**src/rtl/serial_adder_ctrl_if.sv**
```systemverilog
// Command/result bundle between a command source and the bit-serial adder sequencer.
// Master drives the operands and start request, slave returns busy/done and the held result.
// Carries no state of its own; purely a port grouping.
interface serial_adder_ctrl_if #(
  parameter int WIDTH = 8
);
  logic             start;
  logic             sub;
  logic [WIDTH-1:0] op_a;
  logic [WIDTH-1:0] op_b;
  logic             c_in;
  logic             busy;
  logic             done;
  logic [WIDTH-1:0] result;
  logic             c_out;
  logic             overflow;

  modport master (
    output start, sub, op_a, op_b, c_in,
    input  busy, done, result, c_out, overflow
  );

  modport slave (
    input  start, sub, op_a, op_b, c_in,
    output busy, done, result, c_out, overflow
  );
endinterface

```
**src/rtl/serial_adder_ctrl.sv**
```systemverilog
// Bit-serial WIDTH-bit add/subtract sequencer time-sharing one full-adder cell, LSB first.
// Latency: start accepted at edge T -> done pulse in cycle T+WIDTH+1; busy for T+1..T+WIDTH+1.
// No queuing: start and operand changes are ignored while busy; caller must wait for busy=0.
module serial_adder_ctrl #(
  parameter int WIDTH = 8
) (
  input  logic                i_clk,
  input  logic                i_rst_n,
  serial_adder_ctrl_if.slave  bus
);

  localparam int CNT_W = (WIDTH > 1) ? $clog2(WIDTH) : 1;

  typedef enum logic [1:0] {
    S_IDLE,
    S_RUN,
    S_DONE
  } state_t;

  state_t             r_state;
  logic [WIDTH-1:0]   r_a;
  logic [WIDTH-1:0]   r_b;
  logic               r_carry;
  logic [CNT_W-1:0]   r_cnt;
  logic [WIDTH-1:0]   r_sum_sr;
  logic               r_busy;
  logic               r_done;
  logic [WIDTH-1:0]   r_result;
  logic               r_c_out;
  logic               r_overflow;

  logic               w_sum;
  logic               w_cout;
  logic               w_last;
  logic [WIDTH-1:0]   w_sum_next;

  // The shared full-adder cell, fed from the LSBs of the operand shift registers.
  assign w_sum      = r_a[0] ^ r_b[0] ^ r_carry;
  assign w_cout     = (r_a[0] & r_b[0]) | (r_a[0] & r_carry) | (r_b[0] & r_carry);
  assign w_last     = (r_cnt == CNT_W'(WIDTH - 1));
  assign w_sum_next = {w_sum, r_sum_sr[WIDTH-1:1]};

  assign bus.busy     = r_busy;
  assign bus.done     = r_done;
  assign bus.result   = r_result;
  assign bus.c_out    = r_c_out;
  assign bus.overflow = r_overflow;

  // Sequencer: load on accept, one adder bit per RUN cycle, publish on entry to DONE.
  always_ff @(posedge i_clk) begin
    if (!i_rst_n) begin
      r_state    <= S_IDLE;
      r_a        <= '0;
      r_b        <= '0;
      r_carry    <= 1'b0;
      r_cnt      <= '0;
      r_sum_sr   <= '0;
      r_busy     <= 1'b0;
      r_done     <= 1'b0;
      r_result   <= '0;
      r_c_out    <= 1'b0;
      r_overflow <= 1'b0;
    end else begin
      r_done <= 1'b0;
      case (r_state)
        S_IDLE: begin
          if (bus.start) begin
            r_a     <= bus.op_a;
            // Subtract as a + ~b + 1: invert B and force the carry-in.
            r_b     <= bus.sub ? ~bus.op_b : bus.op_b;
            r_carry <= bus.sub ? 1'b1 : bus.c_in;
            r_cnt   <= '0;
            r_busy  <= 1'b1;
            r_state <= S_RUN;
          end
        end
        S_RUN: begin
          r_sum_sr <= w_sum_next;
          r_a      <= {1'b0, r_a[WIDTH-1:1]};
          r_b      <= {1'b0, r_b[WIDTH-1:1]};
          r_carry  <= w_cout;
          if (w_last) begin
            // r_carry here is the carry into the MSB; w_cout is the carry out of it.
            r_result   <= w_sum_next;
            r_c_out    <= w_cout;
            r_overflow <= r_carry ^ w_cout;
            r_done     <= 1'b1;
            r_state    <= S_DONE;
          end else begin
            r_cnt <= r_cnt + CNT_W'(1);
          end
        end
        S_DONE: begin
          r_busy  <= 1'b0;
          r_state <= S_IDLE;
        end
        default: begin
          r_busy  <= 1'b0;
          r_state <= S_IDLE;
        end
      endcase
    end
  end

endmodule

```
**src/flat_wrapper.sv**
```systemverilog
// flat-port wrapper written by rule: the top's interface ports become plain ports
module serial_adder_ctrl_flat 
#(
  parameter int WIDTH = 8
)
  (i_clk, i_rst_n, bus_start, bus_sub, bus_op_a, bus_op_b, bus_c_in, bus_busy, bus_done, bus_result, bus_c_out, bus_overflow);
  serial_adder_ctrl_if #(.WIDTH(WIDTH)) bus_i ();
  input  logic i_clk;
  input  logic i_rst_n;
  input wire logic [$bits(bus_i.start)-1:0] bus_start;
  input wire logic [$bits(bus_i.sub)-1:0] bus_sub;
  input wire logic [$bits(bus_i.op_a)-1:0] bus_op_a;
  input wire logic [$bits(bus_i.op_b)-1:0] bus_op_b;
  input wire logic [$bits(bus_i.c_in)-1:0] bus_c_in;
  output wire logic [$bits(bus_i.busy)-1:0] bus_busy;
  output wire logic [$bits(bus_i.done)-1:0] bus_done;
  output wire logic [$bits(bus_i.result)-1:0] bus_result;
  output wire logic [$bits(bus_i.c_out)-1:0] bus_c_out;
  output wire logic [$bits(bus_i.overflow)-1:0] bus_overflow;
  assign bus_i.start = bus_start;
  assign bus_i.sub = bus_sub;
  assign bus_i.op_a = bus_op_a;
  assign bus_i.op_b = bus_op_b;
  assign bus_i.c_in = bus_c_in;
  assign bus_busy = bus_i.busy;
  assign bus_done = bus_i.done;
  assign bus_result = bus_i.result;
  assign bus_c_out = bus_i.c_out;
  assign bus_overflow = bus_i.overflow;
  serial_adder_ctrl #(.WIDTH(WIDTH)) u_core (.i_clk(i_clk), .i_rst_n(i_rst_n), .bus(bus_i));
endmodule
```
**config.mk**
```make
export PLATFORM = ihp-sg13g2
export DESIGN_NAME = serial_adder_ctrl_flat
export DESIGN_NICKNAME = d
export VERILOG_FILES = /design/src/rtl/serial_adder_ctrl_if.sv /design/src/rtl/serial_adder_ctrl.sv /design/src/flat_wrapper.sv
export SDC_FILE = /design/constraint.sdc
export NUM_CORES = 1
export LEC_CHECK = 0
export ABC_AREA = 1
export BUFFER_PORTS_ARGS = -buffer_cell sg13g2_buf_1
export CORE_ASPECT_RATIO = 1.2
export CORE_UTILIZATION = 61
export DETAILED_ROUTE_END_ITERATION = 16
export PLACE_DENSITY = 0.88
export SYNTH_ARGS = -nofsm -noshare
export SYNTH_HDL_FRONTEND = slang
export SYNTH_SLANG_ARGS = --single-unit
```
**constraint.sdc**
```tcl
create_clock -name i_clk -period 1.9 [get_ports i_clk]
set_input_delay 0.19 -clock i_clk [delete_from_list [all_inputs] [get_ports i_clk]]
set_output_delay 0.19 -clock i_clk [all_outputs]
set_load 0.02 [all_outputs]
```
==> results.md, run 1 <==
- The flow ran to the end, and the final reports show no timing, DRC or antenna violations.
- Of all cell types, the one taking the most synthesized area is sg13g2_dfrbpq_1.
- The number of buffers and inverters on the critical path is 3.
- The maximum level of the CTS H-tree is 3.
- For this run, the number of Yosys warnings is 1.
- Final hold analysis gives a worst-case slack of 172 ps.
- The average instance in the mapped netlist occupies 16.2 sq um.
- In this run the worst path has a maximum fanout of 8.
- The maximum operating frequency is between 900 and 1000 MHz.
- The first global-routing pass estimated 9.68 mm of wire.
- The number of flip-flops and latches in the synthesized netlist is 41.
- Setup repair after global routing left no endpoint under its margin.
- The worst setup path is launched from a register.
- The max-slew violation count is 0.
- The setup slack on the worst flop-to-flop path is 880 ps.
- The number of buffers inserted by post-CTS setup repair is 0.
- At the worst endpoint, the required time is between 2000 and 2500 ps.
- The initial antenna violation count is 0.
- The routability congestion estimate is 0.476.
- After detailed routing, the average wire length per cell comes to approximately 19 um.
- The via count of the first global-routing pass is 1,654.
- The count of max-cap constraint violations is 0.
- The endpoint arrival time on the critical path is 1130 ps.
- STA classifies the critical path endpoint as a register.
- The family with the most delay on the worst path is buffers and inverters.
- After routing, the total negative slack on setup checks comes to 0 ps.
- The total die area is 12,900 sq um.
- Setup violations remaining at the end of the flow were counted as 0.
- The first TritonRoute pass finished after 4 iterations.
- Using the TritonRoute via totals, the vias-per-cell ratio works out to 5.08.
- The floorplan has 22 rows.
- The routed design uses 2.35 mm of Metal3 wire.
- After the first detailed-routing iteration, the DRC count stood at 89.
- The critical register-to-register path endpoint is u_core.r_b[6].
- Traced cell by cell, the critical path runs through inv_4, nand2_2, buf_1, buf_1, nand2_1, a21oi_1, nor2_1.
- The I/O pin count is 33.
- The most critical setup path has its startpoint at u_core.r_state[1].
- The floorplan die width is 107 um.
- Routed signal wires occupy layers up through Metal4.
- The post-layout net count is 338.
- The clock tree from TritonCTS is built.
- The library cell used most frequently in the layout, excluding fill and tap cells, is sg13g2_buf_1.
- The post-synth design cell area is 3750 sq um.
- The critical path is of the reg2reg type.
- The total track usage is 0.0696.
- The detailed router put a total of 3.57 mm of wire on Metal2.
- In the post-synthesis netlist, the biggest area contributors are sg13g2_dfrbpq_1 54%, sg13g2_a21oi_1 8.0%, sg13g2_o21ai_1 7.5%, sg13g2_nand2_1 5.2%, sg13g2_nor2_1 3.7%.
- The peak supply drop is 3530 uV.
- The area growth from synthesis to layout is 16.4%.
- Counting cells, the worst reg-to-reg path comes to 7.
- During tapcell insertion the tool placed 0 well taps.
- The worst-margin pin slew is 188 ps.
- The tree is rooted in a sg13g2_buf_4.
- The total length of routed Metal4 wires is about 110 um.
- Entering global routing, the biggest net connects 9 pins.
- The standard cell with the maximum stage delay on the critical path is sg13g2_dfrbpq_1.
- Of the available clock period, the critical path in the final layout requires 0.536.
- The remaining number of nets flagged by the antenna check after routing is 0.
- The number of distinct standard cells referenced by the synthesized netlist is 23.
- The worst register-to-register path begins at u_core.r_state[1].
- Summed over all nets, the half-perimeter wirelength after detailed placement is between 4 and 5 mm.
- For this configuration, the core starts out at a cell density of 0.635.
- The final route contains 1,637 vias.
- Hold repair after CTS inserted 0 buffers.
- For this run, the register share of the synthesized area comes to 0.536.
- In the routed design, unresolved DRC markers number 0.
- The clock reaches the later pin of the worst-skew pair after around 220 ps.
- The max-slew headroom at the worst pin is 0.925.
- The number of port buffers is 32.
- The cell count after synthesis is about 230.
- By instance count, the cell type seen most on the critical path is sg13g2_buf_1.
- For this run the aggregate overflow at the end of global routing stands at 0.
- In the layout the commonest cells are 47 x sg13g2_buf_1, 41 x sg13g2_dfrbpq_1, 41 x sg13g2_tiehi.
- Along the worst hold path, the cell count comes to 3.
- Counting along the longest clock path gives a buffer depth of 2.
- Power spread over the standard cell area amounts to 404 nW/um^2.
- In the final layout, the share of cells above drive strength 1 is 0.0621.
- The max-fanout violation count is 0.
- The path type of the worst min-delay path is in2reg.
- After layout, the design draws a total of approximately 1.8 mW.
- The area share of the leading cell type in the synthesized netlist is 0.536.
- Wires add up to roughly 6.0 mm.
- The CTS buffer count is 9.
- The CTS sink count is 41.
- The leakage dissipation is 111 nW.
- The height of the chip is about 120 um.
- The number of diodes added for antenna fixing is 0.
- The smallest clock period supported by the final layout is computed as 1020 ps.
- Post-CTS repair changed the size of 0 cells.
- For this run, the slowest stage of the critical path takes 230 ps.
- The area of the placeable core is ~6000 sq um.
- For the final database, setup skew stands at 2.67 ps.
- The count of cell instances traversed by the critical path is 7.
- After clock tree synthesis, the clock-pin slew on the worst setup and hold paths is approximately 40 ps.
- The final-report hold violation count is 0.
- The termination of the worst setup path is u_core.r_b[6].
==> where the power goes <==
part / internal (mW) / switching (mW)
combinational: 0.0566 / 0.0862
clock: 0.185 / 0.195
sequential: 1.22 / 0.0204
==> metal layers <==
layer	track usage	up-vias
Metal1	-	922
Metal5	0	-
Metal3	0.0947	30
Metal4	0	0
Metal2	0.196	685
==> state kept, by name, summed over array words and instances (netlist names), 2 cells and up <==
name	flops
u_core.r_cnt	3
u_core.bus.result	8
u_core.r_a	8
u_core.r_sum_sr	7
u_core.r_b	8
u_core.r_state	2
==> cell type report <==
cell class,count,area [sq um]
Inverter,16,103
Timing Repair Buffer,48,350
Clock buffer,9,131
Fill cell,298,1540
Tie cell,41,298
Multi-Input combinational cell,160,1440
Clock inverter,7,38.1
Sequential cell,41,2010
==> synthesized netlist by cell type <==
cell type / instances
sg13g2_a21oi_1: 33
sg13g2_a22oi_1: 1
sg13g2_and2_1: 1
sg13g2_buf_1: 3
sg13g2_buf_2: 3
sg13g2_buf_4: 2
sg13g2_buf_8: 5
sg13g2_dfrbpq_1: 41
sg13g2_inv_1: 13
sg13g2_inv_4: 3
sg13g2_nand2_1: 27
sg13g2_nand2_2: 4
sg13g2_nand2b_1: 9
sg13g2_nand3_1: 11
sg13g2_nand3b_1: 1
sg13g2_nor2_1: 19
sg13g2_nor2_2: 3
sg13g2_nor2b_1: 9
sg13g2_nor3_1: 2
sg13g2_o21ai_1: 31
sg13g2_tiehi: 1
sg13g2_xnor2_1: 8
sg13g2_xor2_1: 1
==> how the worst min path moves through the flow <==
stage | slack, ps | end | from
5_1_grt | 170 | u_core.r_a[7] | bus_op_a[7]
4_1_cts | 170 | u_core.r_a[6] | bus_op_a[6]
3_5_place_dp | 290 | u_core.bus.result[1] | u_core.bus.result[1]
3_3_place_gp | 280 | u_core.bus.busy | u_core.bus.busy
6_report | 170 | u_core.r_a[6] | bus_op_a[6]
2_1_floorplan | 270 | u_core.r_sum_sr[1] | u_core.r_sum_sr[1]
==> tightest hold or removal path: stages <==
cell and delay [ps]:
sg13g2_buf_1 50, sg13g2_a21oi_1 60, sg13g2_a21oi_1 60
==> logic make-up after synthesis <==
logic type,synth area share
flops,0.536
buf+inv,0.0798
other cells,0.00194
simple gates,0.190
compound gates,0.158
xor+xnor,0.0348
==> through the flow <==
step	cells	utilization	setup slack (ps)	cell area, sq um
floorplan	271	-	1140	4040
global placement	306	0.710	785	4190
detailed placement	306	0.710	706	4190
CTS	322	0.739	876	4360
global route	322	0.739	780	4360
finish	322	0.739	882	4360
Power figures use the tool's default switching activity.
==> run 2, diff against run 1 <==
- CORE_UTILIZATION: 61 -> 51
- PLACE_DENSITY: 0.88 -> 0.78
- clock period: 1.9 -> 0.85 ns (I/O delays scaled with it)
==> results.md, run 2 (synthesis gave the netlist of run 1 again) <==
- The startpoint of the most critical register-to-register path is u_core.r_state[0].
- The number of port buffers is 32.
- Across every metal layer, demand over resource in global routing totals 0.0637.
- The maximum operating frequency is 1190 MHz.
- The number of diodes added for antenna fixing is 0.
- The area of the placeable core is 7050 sq um.
- The final-report hold violation count came to 0.
- The number of hold buffers added after CTS is 0.
- Setup repair after global routing could not meet its margin everywhere.
- The floorplan die width is 113 um.
- The number of cell rows is 24.
- The mean number of vias per cell is 5.01.
- The worst pin sits at a relative slew slack of 0.933.
- The critical path start-end classification is reg2reg.
- The switching share of power is 0.178.
- The maximum level of the CTS H-tree is 3.
- The via count of the first global-routing pass was 1,792.
- Setup violations remaining at the end of the flow were counted as 0.
- The share of total power dissipated in sequential elements is 0.691.
- The filler cells instantiated in the layout total 381.
- Max-cap violations in this run came to 0.
- The clock latency on the worst-skew pair is 230 ps.
- The delay of the slowest cell on the worst path is 230 ps.
- The height of the chip is approximately 130 um.
- The internal power consumption is 3.30 mW.
- TritonCTS built the clock tree.
- The worst clock skew is 7.86 ps.
- The max-slew violation count is 0.
- The starting utilization of the core area is 0.532.
- For this run, the number of standard cells in the final layout without fillers is around 340.
- After legalization and detailed placement, the total HPWL measured 4.78 mm.
- The CTS sink count is slightly above 40.
- The worst setup path is launched from a register.
- After detailed routing, the average wire length per cell comes to between 15 and 20 um.
- Dividing total power by cell area gives a power density of 869 nW/um^2.
- The share of total power in the clock network is 0.218.
- Once detail routing completed, the nets flagged for antenna violations numbered 0.
- The endpoint type of the worst setup path is a register.
- The design received a total of 0 well taps at floorplan.
- The worst register-to-register path has a depth of 5.
- Of the available clock period, the critical path in the final layout requires 0.985.
- After layout, the minimum clock period comes to 837 ps.
- At the worst endpoint, the required time is ~960 ps.
- The signal on the critical path passes through nand2_2, buf_4, buf_1, a21oi_1, nor2b_1.
- The critical path starts at u_core.r_state[0].
- Buffers inserted during clock tree synthesis total 9.
- The family with the most delay on the worst path is flip-flops.
- The final layout contains routed wiring with a total length of around 6.3 mm.
- Across all register-to-register paths, the minimum setup slack is 10 ps.
- On the critical path, the stage with the largest delay is an instance of sg13g2_dfrbpq_2.
- In the layout the commonest cells are 57 x sg13g2_buf_1, 41 x sg13g2_tiehi, 38 x sg13g2_dfrbpq_1.
- The number of buffers and inverters on the critical path is 2.
- The post-route cell area is 4620 sq um.
- The I/O pin count is 33.
- The initial antenna violation count is 0.
- The total die area is 14,600 sq um.
- The top fanout value on the critical path is 8.
- The footprint of the multi-input gates is between 1000 and 1500 sq um.
- The cell at the root of the clock tree is sg13g2_buf_4.
- The highest-utilization routing layer at the global route stage is Metal2.
- Entering global routing, the biggest net connects 9 pins.
- The count of cell instances traversed by the critical path is 5.
- IR analysis of the VDD net gives a maximum drop of between 5000 and 6000 uV.
- The max-fanout violation count is 0.
- The violation count after the first detailed-route iteration is slightly above 100.
- The critical register-to-register path endpoint is u_core.r_sum_sr[7].
- The flow ran to the end, and the final reports show no timing, DRC or antenna violations.
- The Metal4 track utilization from global routing is 0.
- For this run, global-route usage on Metal3 was measured as 0.0897.
- After the last flow step, the layout net total stands at 360.
- The clock transition time at the flip-flop clock pins of the worst setup and hold paths is 50 ps.
- After detailed routing, the number of remaining DRC violations is 0.
- The leakage dissipation is 169 nW.
- The total number of vias is 1,724.
- The most frequent standard cell in the layout excluding fill and tap cells is sg13g2_buf_1.
- From synthesis to final layout, the design area changed by 23.2%.
- The termination of the worst setup path is u_core.r_sum_sr[7].
- The global routing usage on Metal2 is 0.176.
- The worst-margin pin slew is between 150 and 200 ps.
- Of the cells placed in the final design, the portion with a size suffix greater than 1 is 0.119.
- For this run, the detailed router's first-pass iteration total came to 4.
- The number of buffers on the longest clock path is 2.
- The global-route wire length before repair is 10.2 mm.
- The fraction of power consumed by combinational cells is 0.090.
- The post-detailed-placement cell area is 4350 sq um.
- The path class of the tightest hold or removal check is in2reg.
- The placed instance count is 320.
- The footprint of the flip-flops and latches is around 2000 sq um.
- The overflow left after global routing is 0.
- The analysis attributes to net switching a power of 0.714 mW.
- The endpoint arrival time on the critical path is 950 ps.
- The routability congestion estimate is approximately 0.47.
-- run 2: cell types whose count changed in the layout (fill, tap and decap cells not counted), sizes merged --
cell and change:
buf +22
-- run 2: metal layers --
| metal | part of all wire | wire length (um) |
|---|---|---|
| Metal5 | 0 | 0 |
| Metal2 | 0.60 | 3770 |
| Metal4 | 0.011 | 69 |
| Metal3 | 0.39 | 2450 |
-- run 2: worst min path at each step --
stage	depth (start not counted)	endpoint	startpoint
6_report	3	u_core.r_a[1]	bus_op_a[1]
5_1_grt	3	u_core.r_a[0]	bus_op_a[0]
4_1_cts	3	u_core.r_a[1]	bus_op_a[1]
3_5_place_dp	2	u_core.bus.result[1]	u_core.bus.result[1]
3_3_place_gp	2	u_core.r_sum_sr[1]	u_core.r_sum_sr[1]
2_1_floorplan	2	u_core.bus.busy	bus_start
-- run 2: area by class of cell --
cell class                 count  area share
clock buffer                   9      0.0283
clock inverter                 7     0.00824
inverter                      16      0.0224
multi-input combinational    160       0.316
sequential                    41       0.436
tie                           41      0.0644
timing repair buffer          70       0.125
-- run 2: tightest hold or removal path: cells and delay by family --
| family | cells | cell delay (ps) |
|---|---|---|
| compound gates | 2 | 120 |
| buf+inv | 1 | 50 |
-- run 2: power groups by stage --
stage / Combinational [mW] / Sequential [mW] / Clock (mW)
finish: 0.363 / 2.78 / 0.877
global route: 0.411 / 2.78 / 0.985
CTS: 0.345 / 2.77 / 0.893
detailed placement: 0.342 / 2.80 / 0
global placement: 0.332 / 2.80 / 0
floorplan: 0.269 / 2.79 / 0
-- run 2: what timing repair did --
item / 4_1_cts / 5_1_grt
setup buffers: 1 / 7
endpoints found under the setup margin: 23 / 35
resized for setup: 2 / 9
pin swaps: 2 / 5
-- run 2: metrics by stage --
step / util / setup TNS (ps) / worst slack [ps] / hold WS (ps) / power, mW
final: 0.655 / 0 / 12.9 / 60.1 / 4.02
after global routing: 0.655 / -1200 / -70.9 / 46.9 / 4.18
after CTS: 0.642 / -15.8 / -15.8 / 55.6 / 4.01
after detailed placement: 0.617 / -273 / -31.6 / 284 / 3.15
after global placement: 0.617 / -1.16 / -1.16 / 279 / 3.13
after floorplan: - / 0 / 85.0 / 216 / 3.06
